$ cat src/rtl/fsm_cpu_sender_if.sv
// Host push port plus the SEND/ACK link of the CPU-side sender, bundled as one interface.
// The sender drives the master side; the host/peripheral pair drives the slave side.
interface fsm_cpu_sender_if #(
  parameter int DATA_WIDTH = 32
);
  logic                  push_valid;
  logic [DATA_WIDTH-1:0] push_data;
  logic                  push_ready;
  logic                  SEND;
  logic [DATA_WIDTH-1:0] outData;
  logic                  inACK;

  modport master (
    input  push_valid, push_data, inACK,
    output push_ready, SEND, outData
  );

  modport slave (
    output push_valid, push_data, inACK,
    input  push_ready, SEND, outData
  );
endinterface

$ cat src/rtl/fsm_cpu_sender.sv
// Initiator of the SEND/ACK four-phase handshake: buffers host words in a FIFO and
// retires each one only after a full ACK rise/fall, with ACK timeout and transfer count.
module fsm_cpu_sender #(
  parameter int DATA_WIDTH     = 32,
  parameter int FIFO_DEPTH     = 4,
  parameter int SYNC_STAGES    = 2,
  parameter int TIMEOUT_CYCLES = 16
) (
  input  logic                    clk,
  input  logic                    rst,
  fsm_cpu_sender_if.master        bus,
  input  logic                    err_clear,
  output logic                    busy,
  output logic [15:0]             sent_count,
  output logic                    timeout_err
);

  localparam int PTR_W = $clog2(FIFO_DEPTH);
  localparam int CNT_W = PTR_W + 1;
  localparam int TO_W  = (TIMEOUT_CYCLES > 2) ? $clog2(TIMEOUT_CYCLES) : 1;
  localparam logic [TO_W-1:0] TO_LAST = TO_W'((TIMEOUT_CYCLES > 0) ? TIMEOUT_CYCLES - 1 : 0);

  typedef enum logic [1:0] {IDLE, REQ, WAIT_LOW, RECOVER} state_t;

  state_t                state;
  state_t                state_next;

  logic [SYNC_STAGES-1:0] sync_q;
  logic                   ack_s;

  logic [DATA_WIDTH-1:0] mem [FIFO_DEPTH];
  logic [PTR_W-1:0]      wr_ptr;
  logic [PTR_W-1:0]      rd_ptr;
  logic [CNT_W-1:0]      fill;
  logic                  full;
  logic                  empty;
  logic                  wr_en;
  logic [DATA_WIDTH-1:0] head;

  logic                  load;
  logic                  pop;
  logic                  set_err;
  logic                  cnt_inc;
  logic                  expire;

  logic                  send_q;
  logic [DATA_WIDTH-1:0] data_q;
  logic [TO_W-1:0]       to_cnt;
  logic [15:0]           count_done;
  logic                  err_q;

  // inACK may be asynchronous; only the last synchroniser stage is ever looked at
  always_ff @(posedge clk) begin
    if (rst) begin
      sync_q <= '0;
    end else begin
      sync_q[0] <= bus.inACK;
      for (int i = 1; i < SYNC_STAGES; i++) begin
        sync_q[i] <= sync_q[i-1];
      end
    end
  end

  assign ack_s = sync_q[SYNC_STAGES-1];

  assign full           = (fill == CNT_W'(FIFO_DEPTH));
  assign empty          = (fill == '0);
  assign wr_en          = bus.push_valid && !full;
  assign head           = mem[rd_ptr];
  assign bus.push_ready = !full;

  always_ff @(posedge clk) begin
    if (wr_en) begin
      mem[wr_ptr] <= bus.push_data;
    end
  end

  always_ff @(posedge clk) begin
    if (rst) begin
      wr_ptr <= '0;
      rd_ptr <= '0;
      fill   <= '0;
    end else begin
      if (wr_en) begin
        wr_ptr <= wr_ptr + PTR_W'(1);
      end
      if (pop) begin
        rd_ptr <= rd_ptr + PTR_W'(1);
      end
      case ({wr_en, pop})
        2'b10:   fill <= fill + CNT_W'(1);
        2'b01:   fill <= fill - CNT_W'(1);
        default: fill <= fill;
      endcase
    end
  end

  assign expire = (TIMEOUT_CYCLES != 0) && (to_cnt == TO_LAST);

  always_ff @(posedge clk) begin
    if (rst) begin
      state <= IDLE;
    end else begin
      state <= state_next;
    end
  end

  // An ACK seen in the expiry cycle takes priority over the timeout
  always_comb begin
    state_next = state;
    case (state)
      IDLE:     if (!empty && !ack_s) state_next = REQ;
      REQ: begin
        if (ack_s) begin
          state_next = WAIT_LOW;
        end else if (expire) begin
          state_next = RECOVER;
        end
      end
      WAIT_LOW: if (!ack_s) state_next = IDLE;
      RECOVER:  if (!ack_s) state_next = IDLE;
      default:  state_next = IDLE;
    endcase
  end

  always_comb begin
    load    = 1'b0;
    pop     = 1'b0;
    set_err = 1'b0;
    cnt_inc = 1'b0;
    case (state)
      IDLE:     load = !empty && !ack_s;
      REQ: begin
        if (!ack_s) begin
          if (expire) begin
            set_err = 1'b1;
          end else begin
            cnt_inc = 1'b1;
          end
        end
      end
      WAIT_LOW: pop = !ack_s;
      default:  ;
    endcase
  end

  always_ff @(posedge clk) begin
    if (rst) begin
      send_q     <= 1'b0;
      data_q     <= '0;
      to_cnt     <= '0;
      count_done <= '0;
      err_q      <= 1'b0;
    end else begin
      send_q <= (state_next == REQ);
      if (load) begin
        data_q <= head;
        to_cnt <= '0;
      end else if (cnt_inc) begin
        to_cnt <= to_cnt + TO_W'(1);
      end
      if (pop) begin
        count_done <= count_done + 16'd1;
      end
      if (set_err) begin
        err_q <= 1'b1;
      end else if (err_clear) begin
        err_q <= 1'b0;
      end
    end
  end

  assign bus.SEND    = send_q;
  assign bus.outData = data_q;
  assign sent_count  = count_done;
  assign timeout_err = err_q;
  assign busy        = (state != IDLE) || !empty;

endmodule
$ cat src/flat_wrapper.sv
// flat-port wrapper written by rule: the top's interface ports become plain ports
module fsm_cpu_sender_flat 
#(
  parameter int DATA_WIDTH     = 32,
  parameter int FIFO_DEPTH     = 4,
  parameter int SYNC_STAGES    = 2,
  parameter int TIMEOUT_CYCLES = 16
)
  (clk, rst, err_clear, busy, sent_count, timeout_err, bus_push_valid, bus_push_data, bus_inACK, bus_push_ready, bus_SEND, bus_outData);
  fsm_cpu_sender_if #(.DATA_WIDTH(DATA_WIDTH)) bus_i ();
  input  logic clk;
  input  logic rst;
  input  logic err_clear;
  output logic busy;
  output logic [15:0] sent_count;
  output logic timeout_err;
  input wire logic [$bits(bus_i.push_valid)-1:0] bus_push_valid;
  input wire logic [$bits(bus_i.push_data)-1:0] bus_push_data;
  input wire logic [$bits(bus_i.inACK)-1:0] bus_inACK;
  output wire logic [$bits(bus_i.push_ready)-1:0] bus_push_ready;
  output wire logic [$bits(bus_i.SEND)-1:0] bus_SEND;
  output wire logic [$bits(bus_i.outData)-1:0] bus_outData;
  assign bus_i.push_valid = bus_push_valid;
  assign bus_i.push_data = bus_push_data;
  assign bus_i.inACK = bus_inACK;
  assign bus_push_ready = bus_i.push_ready;
  assign bus_SEND = bus_i.SEND;
  assign bus_outData = bus_i.outData;
  fsm_cpu_sender #(.DATA_WIDTH(DATA_WIDTH), .FIFO_DEPTH(FIFO_DEPTH), .SYNC_STAGES(SYNC_STAGES), .TIMEOUT_CYCLES(TIMEOUT_CYCLES)) u_core (.clk(clk), .rst(rst), .bus(bus_i), .err_clear(err_clear), .busy(busy), .sent_count(sent_count), .timeout_err(timeout_err));
endmodule
$ cat config.mk
export PLATFORM = asap7
export DESIGN_NAME = fsm_cpu_sender_flat
export DESIGN_NICKNAME = d
export VERILOG_FILES = /design/src/rtl/fsm_cpu_sender_if.sv /design/src/rtl/fsm_cpu_sender.sv /design/src/flat_wrapper.sv
export SDC_FILE = /design/constraint.sdc
export NUM_CORES = 1
export LEC_CHECK = 0
export BUFFER_PORTS_ARGS = -buffer_cell BUFx2_ASAP7_75t_R
export CAP_MARGIN = 20
export CORE_MARGIN = 1.2
export CORE_UTILIZATION = 64
export CORNER = BC
export CTS_CLUSTER_SIZE = 30
export DETAILED_ROUTE_END_ITERATION = 16
export PLACE_DENSITY = 0.86
export SYNTH_ARGS = -nofsm -noshare
export SYNTH_HDL_FRONTEND = slang
export SYNTH_SLANG_ARGS = --single-unit
$ cat constraint.sdc
# times in ps, capacitances in fF
create_clock -name clk -period 630 [get_ports clk]
set_input_delay 0 -clock clk [delete_from_list [all_inputs] [get_ports clk]]
set_output_delay 0 -clock clk [all_outputs]
set_load 3 [all_outputs]
Word-level counts from Yosys, hierarchy flattened. Memory sizes are Yosys's and may differ from the RTL's. A register that Yosys moved wholly into a read port is not among the register bits. Index checks and enable logic that the tools add are counted.

Add/subtract/negate cells: 6. Equality and inequality tests: 8. Muxes and demuxes: 18. Reduce and logical (&&, ||, !) cells: 13.

Operator list (number): 16-bit by 1-bit adder with 16-bit output (second input constant) (1); 1-bit two-way mux (12); 2-bit two-way mux (4); 2-bit by 1-bit equality test with 1-bit output (second input constant) (3); 2-bit equality test (second input constant) (3); 2-bit one-hot mux with 3 select lines (1); 3-bit one-hot mux with 2 select lines (1); 2-bit nonzero test (3); 2-bit by 1-bit adder with 2-bit output (second input constant) (2); 4-bit by 1-bit adder with 4-bit output (second input constant) (1); 4-bit equality test (second input constant) (1); 2-bit OR reduction (2); 3-bit by 1-bit adder with 3-bit output (second input constant) (1); 3-bit equality test (second input constant) (1); 1-bit logical NOT (3); 3-bit logical NOT (1); 3-bit by 1-bit subtractor with 3-bit output (second input constant) (1); 1-bit logical AND (2); 2-bit logical NOT (1); 1-bit logical OR (1).

Register bits after elaboration: 33. Bits in writable memories: 128. Output and inout bits: 52. Word-level logic and storage cells: 55. Memories kept: 1.

Memories: u_core.mem (depth 4, width 32, read ports 1, clocked after Yosys merged registers in 1, write ports 1, line fsm_cpu_sender.sv:31) `logic [DATA_WIDTH-1:0] mem [FIFO_DEPTH];`.

Depth between registers and ports, before layout. Gate-level depths: netlist (run 1).

Depth after elaboration: 6. Depth in mapped cells: 7. Gate-level depth less buffers: 5.

Worst setup path before layout (run 1). OpenSTA, ideal clock, no wires.

Path kind: register to register. Start point: reg u_core.count_done[1], in the netlist u_core.sent_count[1]. End point: reg u_core.count_done[15], in the netlist u_core.sent_count[15]. Library setup time: 15.2 ps. Arrival time: 189.1 ps. Data required time: 614.8 ps. Setup slack: 425.7 ps. Stages on the path, launching flop included: 7. Path buffers: 1. Cell sequence: DFFHQNx1 -> OR3x1 -> OR4x2 -> OR5x1 -> BUFx6f -> OAI21x1 -> AND3x2.

Word-level cells in the longest chain between the ends: 1.

RTL lines: from (decl) (line fsm_cpu_sender.sv:49) `logic [15:0] count_done;`; from (signal assigned) (line fsm_cpu_sender.sv:163) `count_done <= count_done + 16'd1;`; 16-bit by 1-bit adder with 16-bit output (line fsm_cpu_sender.sv:163).

Every way passes these cells. A chain may end at the register's enable or synchronous reset.

Worst setup path after layout (run 1).
Start point: reg u_core.state[1]. End point: reg u_core.data_q[27], in the netlist u_core.bus.outData[27], read port of u_core.mem.

Word-level cells in the longest chain between the ends: 2.

RTL lines: from (decl) (line fsm_cpu_sender.sv:25) `state_t state;`; from (signal assigned) (line fsm_cpu_sender.sv:104) `state <= state_next;`; 2-bit logical NOT (line fsm_cpu_sender.sv:131) `case (state)`; 1-bit two-way mux (line fsm_cpu_sender.sv:131); to (decl) (line fsm_cpu_sender.sv:47) `logic [DATA_WIDTH-1:0] data_q;`.

Every way passes these cells.

==> results of run 1 <==
==> routing by layer <==
| metal | up-vias | global-route usage |
|---|---|---|
| M7 | - | 0 |
| M6 | 0 | 0 |
| M5 | 0 | 0.0242 |
| M4 | 72 | 0.0272 |
| M3 | 475 | 0.226 |
| M2 | 4550 | 0.232 |
| M1 | 3484 | - |
==> through the flow <==
stage          total power [mW]  cell area [um^2]   util
2_1_floorplan              1.18               121      -
3_3_place_gp               1.23               125  0.678
3_5_place_dp               1.24               126  0.682
4_1_cts                    1.70               146  0.790
5_1_grt                    1.75               146  0.791
6_report                   1.71               146  0.791
==> power by group <==
| part | internal (mW) | total, mW | switching (mW) | leakage (nW) |
|---|---|---|---|---|
| clock | 0.261 | 0.429 | 0.168 | 5.76 |
| sequential | 0.708 | 0.810 | 0.102 | 30.3 |
| combinational | 0.281 | 0.471 | 0.190 | 50.7 |
==> flip-flops by register name, indices dropped and copies added, names as in the netlist <==
name and flops:
u_core.sent_count 16, u_core.rd_ptr 2, u_core.fill 3, u_core.to_cnt 4, u_core.timeout_err 1, u_core.bus.SEND 1, u_core.mem 128, u_core.wr_ptr 2
u_core.state 2, u_core.sync_q 2, u_core.bus.outData 32
==> cell families (layout without fill, tap and decap cells) <==
group | after synthesis | in the layout
simple gates | 296 | 296
compound gates | 251 | 251
flops | 193 | 193
buf+inv | 159 | 407
xor+xnor | 11 | 11
==> placed cells by master (no fill, tap or decap), drive strengths merged <==
cell type,synthesis,routed
BUF,65,310
NAND2,39,39
AOI211,32,32
AND2,46,46
AOI21,3,3
CKINVDC,0,1
NOR2,133,133
OA21,4,4
INV,94,96
AND3,18,18
OAI21,11,11
DFFHQN,193,193
OA211,68,68
AO21,132,132
OAI22,1,1
AND4,1,1
OR5,2,2
OR4,4,4
OR2,6,6
OR3,47,47
XNOR2,11,11
==> how the worst max path moves through the flow <==
stage                                     from                      to  slack, ps  depth (start not counted)
after floorplan           u_core.sent_count[1]   u_core.sent_count[15]        426                          6
after global placement         u_core.state[1]  u_core.bus.outData[23]        283                          4
after detailed placement       u_core.state[1]  u_core.bus.outData[21]        280                          4
after CTS                      u_core.state[1]  u_core.bus.outData[23]        284                          4
after global routing           u_core.state[1]  u_core.bus.outData[28]        261                          4
final                          u_core.state[1]  u_core.bus.outData[27]        272                          4
==> area by class of cell <==
type	instances	area, um^2	share of cell area
flip-flops and latches	193	56.3	0.386
multi-input cells	558	55.3	0.379
repair buffers	282	21.0	0.144
clock buffers	28	5.83	0.0400
inverters	94	4.11	0.0282
well taps	100	2.92	0.0200
clock inverters	3	0.467	0.00320
==> synthesized netlist by cell type <==
| library cell | number |
|---|---|
| OAI21x1 | 11 |
| OA21x2 | 4 |
| OR3x4 | 1 |
| XNOR2x2 | 10 |
| DFFHQNx1 | 193 |
| AND3x1 | 17 |
| BUFx3 | 12 |
| OR4x1 | 2 |
| NAND2x1 | 38 |
| BUFx2 | 51 |
| OA211x2 | 68 |
| OR5x1 | 2 |
| AO21x1 | 132 |
| BUFx6f | 1 |
| AND4x1 | 1 |
| NAND2x2 | 1 |
| NOR2x1 | 133 |
| XNOR2x1 | 1 |
| OR4x2 | 2 |
| BUFx4f | 1 |
| AOI21x1 | 3 |
| AND2x2 | 46 |
| OR3x1 | 46 |
| AOI211x1 | 32 |
| OR2x2 | 6 |
| OAI22x1 | 1 |
| INVx1 | 94 |
| AND3x2 | 1 |
==> worst register-to-register path: stages (launching register included) <==
cell,delay (ps)
DFFHQNx1,59
NAND2x1,23
OR3x1,89
INVx1,117
OA211x2,66
==> flow_summary_export.csv, run 1 <==
group,metric,value,unit
setup_path,worst_ep_arrival_time,417,ps
synth,synth_comb_area_leader,"compound AO/OA/AOI/OAI gates",
routing,drtIter0Drc,143,
timing,worstMarginPinSlew,253,ps
routing,m2_length,831,um
cts,cts_num_sinks,193,
setup_path,crit_chain,"NAND2x1 > OR3x1 > INVx1 > OA211x2",
placement,numPortBuffers,88,
synth,synth_seq_cells,193,
cts,ctsHoldBuffers,187,
timing,whs,0.899,ps
timing,rsz0062_at_grt,"false",
cts,clock-root-buffer,"BUFx4",
die,ioPinCount,89,
setup_path,slowest_stage,"INVx1",
placement,dpl.hpwl,1260,um
die,die_area,260,um^2
synth,syn_avg_cell_area,0.133,um^2
cts,clk_pin_slew_worst_paths,14,ps
synth,synthDistinctLibCells,28,
worst_hold_path,hold_path_end,"u_core.mem[1][10]",
synth,synthAdderAreaFrac,0,
job,maxCapViolCount,0,
timing,drv_slew,0,
cts,clock_latency,64,ps
synth,synth_top_area_cell,"DFFHQNx1",
routing,drtPass1Iterations,4,
routing,vias,8581,
die,initial_core_util,0.654,
routing,wl,2250,um
setup_path,cp.required,689,ps
timing,finalWorstSetupSlack,272,ps
synth,synth_compound_area_frac,0.226,
routing,highest_layer,"M5",
setup_path,path_buf_inv,1,
setup_path,crit_path_end_kind,"flop",
setup_path,cp_max_fo,34,
final_layout,antenna_cells,0,
routing,m4_length,210,um
synth,synth-simple-area-share,0.217,
global_route,grt_pass1_wl,3680,um
global_route,grt_max_degree,67,
timing,min_period,358,ps
routing,wl_per_cell,1.79,um
cts,cts_resized,0,
placement,place.gp.congestion,0.539,
cts,cts_tree,"done",
final_layout,fill_cells,836,
die,rows,50,
final_layout,drive_above_1_share,0.396,
cts,cts_setup_buffers,0,
setup_path,timing_worst_setup_path_type,"flop to flop",
timing,final_hold_viol_count,0,
die,die_x,16.1,um
power,power_density,11700,mW/mm^2
timing,clock-skew-final,4.29,ps
setup_path,reg2regPathDepth,4,
die,die_height,16.1,um
placement,dp_cells,1038,
synth,syn-cell-area,121,um^2
power,leakagePower,86.7,nW
placement,place_ws,280,ps
worst_hold_path,hp-start,"bus_push_data[10]",
timing,setup_viol,0,
timing,period_share,0.568,
timing,fmaxAchievable,2.79,GHz
setup_path,r2r_start,"u_core.state[1]",
cts,clk_path_buf_depth,2,
power,ir_drop,3700,uV
routing,ant_nets,0,
synth,synth.top_cells.by_area,"DFFHQNx1 47%, NOR2x1 9.6%, AO21x1 9.6%",
routing,drc_errors,0,
final_layout,syn_to_final_growth,20.9,%
final_layout,instances_no_fill,1258,
synth,synth_xor_area_frac,0.0147,
setup_path,crit_path_start_kind,"flop",
timing,max_slew_margin,0.209,
routing,vias_per_cell,6.82,
synth,synth_warnings,1,
timing,tns,0,ps
cts,cts_made_buffers,17,
outcome,status,"complete, no violations",
synth,synth.top_cell.area_share,0.467,
setup_path,r2r_end,"u_core.bus.outData[27]",
global_route,grt_use_total,0.105,
setup_path,path_delay_family,"buffers and inverters",
synth,syn_inst,910,
setup_path,reg2reg_setup_slack,272,ps
global_route,overflow,0,
worst_hold_path,hold_path.class,"input pin to flop",
setup_path,slowest_delay,113,ps
synth,synth.net_count,947,
die,fp.coreArea,184,um^2
synth,yosysSeqAreaShare,0.467,
cts,htreeDepth,4,
global_route,grt_pass1_vias,8046,
routing,dr_wl_m3,1150,um
worst_hold_path,hold-path-cell-count,6,
final_layout,nNetsFinal,1183,
(Power assumes the default switching activity.)
==> inputs of run 2 (changes only) <==
Settings changed: ABC_AREA set to 1, CORE_UTILIZATION 64 to 54, PLACE_DENSITY 0.86 to 0.77.
Clock period 630 ps to 320 ps, I/O delays scaled along.
==> flow_summary_export.csv, run 2 <==
group,metric,value,unit
setup_path,slowest_stage,"AND2x4",
cts,clock_latency,63,ps
worst_hold_path,hold_path.class,"input pin to flop",
final_layout,top_register,"u_core.mem",
cts,cts_num_sinks,193,
timing,rsz0062_at_grt,"false",
timing,setup_viol,0,
die,rows,56,
routing,m4_length,173,um
synth,synth.top_cell.area_share,0.436,
timing,drv_slew,0,
routing,ant_nets,0,
power,power_density,20300,mW/mm^2
power,leakagePower,93.2,nW
power,ir_drop,7350,uV
cts,cts_resized,0,
outcome,status,"complete, no violations",
timing,final_hold_viol_count,0,
final_layout,finish.instance_area,153,um^2
placement,numPortBuffers,88,
synth,syn-cell-area,129,um^2
synth,synth_common_cells,"193 x DFFHQNx1, 154 x NAND2x1, 139 x NOR2x1, 102 x OA21x2, 73 x AO21x2",
final_layout,largest_reg_flops,128,
die,fp.coreArea,233,um^2
placement,place.gp.congestion,0.540,
synth,synth_xor_area_frac,0.00497,
die,die_height,17.9,um
cts,htreeDepth,4,
synth,async_reset_ff_frac,0,
final_layout,syn_to_final_growth,18.3,%
synth,syn_inst,968,
synth,synth-main-ff-cell,"DFFHQNx1",
setup_path,timing_worst_setup_path_type,"flop to flop",
timing,fmaxAchievable,3.81,GHz
timing,finalWorstSetupSlack,57.4,ps
timing,clock-skew-final,4.02,ps
setup_path,crit_chain,"AND2x4 > NAND2x2 > NAND2x2 > BUFx2 > NOR2x2 > AND2x4 > NOR2x1 > AO21x1 > BUFx2",
synth,synthDistinctLibCells,27,
synth,synthAdderAreaFrac,0,
global_route,grt_pass1_wl,3810,um
final_layout,antenna_cells,0,
routing,wl,2280,um
timing,min_period,263,ps
final_layout,multi_input_area,62.1,um^2
routing,drtPass1Iterations,4,
die,ioPinCount,89,
routing,drc_errors,0,
placement,place_area,133,um^2
job,maxCapViolCount,0,
routing,drtIter0Drc,143,
synth,yosysMostFrequentCell,"DFFHQNx1",
final_layout,mostFrequentLayoutCells,"270 x BUFx2, 192 x DFFHQNx1, 154 x NAND2x1",
placement,dpl.hpwl,1410,um
routing,vias,8830,
setup_path,crit_path_end_kind,"flop",
synth,synth_seq_cells,193,
global_route,grt_use_total,0.0886,
cts,cts_tree,"done",
synth,synth.net_count,1005,
routing,vias_per_cell,6.65,
timing,worstMarginPinSlew,131,ps
timing,max_slew_margin,0.592,
final_layout,nNetsFinal,1239,
setup_path,crit_path_start_kind,"flop",
global_route,overflow,0,
final_layout,seqCellArea,56.3,um^2
die,die_x,17.9,um
final_layout,final_common_cell,"BUFx2",
cts,cts_setup_buffers,0,
timing,tns,0,ps
synth,synth_comb_area_leader,"compound AO/OA/AOI/OAI gates",
routing,m2_length,952,um
die,initial_core_util,0.555,
setup_path,path_delay_family,"simple AND/OR/NAND/NOR gates",
final_layout,fill_cells,1221,
cts,clk_path_buf_depth,2,
synth,synth_compound_area_frac,0.244,
setup_path,slowest_delay,56,ps
timing,period_share,0.821,
timing,whs,2.00,ps
synth,syn_avg_cell_area,0.133,um^2
cts,cts_made_buffers,17,
setup_path,worst_ep_arrival_time,321,ps
setup_path,path_buf_inv,2,
synth,synth_top_area_cell,"DFFHQNx1",
final_layout,drive_above_1_share,0.422,
cts,clock-root-buffer,"BUFx4",
global_route,grt_pass1_vias,8561,
synth,synth_warnings,1,
synth,yosysSeqAreaShare,0.436,
cts,clk_pin_slew_worst_paths,14,ps
routing,dr_wl_m3,1090,um
setup_path,cp.required,378,ps
placement,place_ws,76.0,ps
routing,wl_per_cell,1.72,um
synth,synth.top_cells.by_area,"DFFHQNx1 44%, NAND2x1 10%, NOR2x1 9.4%",
synth,synth-simple-area-share,0.232,
global_route,grt_max_degree,66,
setup_path,cp_max_fo,65,
die,die_area,319,um^2
run 2: changes by cell type after synthesis, sizes merged, moves of 36 or more:
cell / change
AOI21: +43
OA211: -68
OR3: -46
NAND2: +117
AND2: -36
OA21: +98
run 2: layout make-up:
type / count / share of cell area
Multi-Input combinational cell: 637 / 0.406
Sequential cell: 193 / 0.369
Timing Repair Buffer: 281 / 0.139
Clock buffer: 30 / 0.0426
Tap cell: 112 / 0.0214
Inverter: 72 / 0.0209
Clock inverter: 2 / 0.000955
run 2: stage by stage:
stage	power [mW]	utilization	cells
after CTS	3.10	0.656	1327
after floorplan	2.04	-	968
after detailed placement	2.12	0.571	1116
after global routing	3.18	0.656	1327
after global placement	2.11	0.571	1116
final	3.10	0.656	1327
run 2: what timing repair did:
action / CTS / global route
hold endpoints to repair: 151 / 0
hold buffers: 179 / 0
endpoints found under the setup margin: 0 / 0
run 2: final timing paths:
check	startpoint	to	slack, ps	depth (start not counted)
setup / recovery	u_core.fill[0]	u_core.mem[3][13]	57	9
hold / removal	bus_push_data[2]	u_core.mem[0][2]	2	6
setup reg to reg	u_core.fill[0]	u_core.mem[3][13]	57	9
hold reg to reg	u_core.sync_q[0]	u_core.sync_q[1]	32	1
run 2: kinds of logic (layout without fill, tap and decap cells):
| kind of cell | count (synthesis) | count (layout) |
|---|---|---|
| compound gates | 301 | 301 |
| xor+xnor | 4 | 4 |
| buf+inv | 138 | 385 |
| flops | 193 | 193 |
| simple gates | 332 | 332 |
run 2: tightest hold or removal path, stage by stage:
cell    delay, ps
BUFx2          11
BUFx2          12
BUFx2          12
BUFx2          12
BUFx2          15
AO21x1         15
run 2: routing by layer:
metal  vias to the layer above  GRT usage  part of all wire
M3                         355      0.182              0.48
M7                           -          0                 0
M1                        3637          -                 -
M5                           0     0.0239             0.026
M2                        4774      0.201              0.42
M6                           0          0                 0
M4                          64     0.0245             0.076
run 2: report_power, final:
part	total [mW]	internal, mW	switching [mW]	leakage, nW
clock network	0.908	0.574	0.335	6.35
registers	1.45	1.28	0.173	29.8
logic	0.738	0.453	0.285	57.0
==> inputs of run 3 (changes only) <==
Clock period 320 ps to 221 ps, I/O delays scaled along.
==> flow_summary_export.csv, run 3 (synthesis results as in run 2) <==
group,metric,value,unit
timing,setup_viol,0,
cts,cts_made_buffers,17,
timing,worstMarginPinSlew,85.2,ps
final_layout,syn_to_final_growth,19.6,%
setup_path,path_buf_inv,4,
final_layout,fill_cells,1171,
setup_path,slowest_stage,"DFFHQNx1",
setup_path,cp.required,281,ps
placement,place.gp.congestion,0.542,
die,die_height,17.9,um
cts,clk_pin_slew_worst_paths,18,ps
routing,drc_errors,0,
final_layout,finish.instance_area,154,um^2
final_layout,nNetsFinal,1257,
final_layout,multi_input_area,62.1,um^2
timing,period_share,0.953,
timing,drv_slew,0,
cts,cts_setup_buffers,0,
timing,whs,0.563,ps
die,initial_core_util,0.555,
setup_path,crit_top_cell,"NAND2x2",
die,ioPinCount,89,
placement,place_area,135,um^2
die,die_area,319,um^2
final_layout,largest_reg_flops,128,
power,power_density,28300,mW/mm^2
placement,place_ws,19.5,ps
cts,clock_latency,65,ps
final_layout,instances_no_fill,1345,
final_layout,seqCellArea,56.3,um^2
worst_hold_path,hold_path.class,"input pin to flop",
cts,ctsHoldBuffers,179,
power,ir_drop,12400,uV
routing,wl,2350,um
timing,tns,0,ps
placement,numPortBuffers,88,
setup_path,worst_ep_arrival_time,271,ps
routing,drtIter0Drc,143,
timing,finalWorstSetupSlack,10.4,ps
timing,max_slew_margin,0.734,
global_route,grt_pass1_vias,8540,
setup_path,path_delay_family,"simple AND/OR/NAND/NOR gates",
cts,clock-root-buffer,"BUFx4",
timing,fmaxAchievable,4.75,GHz
routing,vias_per_cell,6.55,
cts,cts_resized,0,
setup_path,timing_worst_setup_path_type,"flop to flop",
die,fp.coreArea,233,um^2
routing,vias,8809,
setup_path,crit_path_start_kind,"flop",
placement,dpl.hpwl,1460,um
timing,clock-skew-final,4.58,ps
global_route,grt_use_total,0.0905,
job,maxCapViolCount,0,
placement,dp_cells,1132,
die,die_x,17.9,um
final_layout,antenna_cells,0,
routing,ant_nets,0,
setup_path,cp_max_fo,12,
cts,htreeDepth,4,
cts,cts_tree,"done",
global_route,grt_max_degree,65,
timing,min_period,211,ps
final_layout,top_register,"u_core.mem",
setup_path,crit_chain,"INVx1 > NAND2x2 > NAND2x2 > INVx2 > AND3x2 > BUFx6f > NOR2x1 > AO21x2 > BUFx2",
power,totalPowerFinal,4.37,mW
final_layout,mostFrequentLayoutCells,"269 x BUFx2, 192 x DFFHQNx1, 154 x NAND2x1",
setup_path,crit_path_end_kind,"flop",
die,rows,56,
cts,cts_num_sinks,193,
power,leakagePower,95.4,nW
final_layout,final_common_cell,"BUFx2",
cts,clk_path_buf_depth,2,
setup_path,slowest_delay,41,ps
outcome,status,"complete, no violations",
global_route,grt_pass1_wl,3880,um
routing,wl_per_cell,1.75,um
global_route,overflow,0,
final_layout,final_util,0.664,
timing,final_hold_viol_count,0,
final_layout,drive_above_1_share,0.431,
routing,drtPass1Iterations,3,
timing,rsz0062_at_grt,"false",
## run 3: worst min-delay path, delay by kind of cell
kind            cells  cell delay (ps)
buf+inv             5               61
compound gates      1               17
## run 3: metal layers
layer  vias up  GRT usage  wire [um]
M2        4740      0.206        950
M3         341      0.187       1170
M6           0          0          0
M4          55     0.0282        183
M1        3673          -          -
M7           -          0          0
M5           0     0.0186         49
## run 3: power by group
part           total (mW)  internal [mW]  switching [mW]  leakage, nW
sequential           2.10           1.85           0.251         29.8
combinational        1.09          0.668           0.418         60.1
clock                1.18          0.653           0.532         5.48
## run 3: area by class of cell
class | instances | area share
Multi-Input combinational cell | 637 | 0.402
Sequential cell | 193 | 0.365
Timing Repair Buffer | 299 | 0.153
Clock buffer | 22 | 0.0313
Tap cell | 112 | 0.0211
Inverter | 72 | 0.0207
Clock inverter | 10 | 0.00793
## run 3: final timing paths
kind	to	slack [ps]	cells after the start	from
setup / recovery	u_core.mem[0][7]	10	9	u_core.fill[2]
hold / removal	u_core.mem[2][4]	0.6	6	bus_push_data[4]
setup reg to reg	u_core.mem[0][7]	10	9	u_core.fill[2]
hold reg to reg	u_core.sync_q[1]	31	1	u_core.sync_q[0]
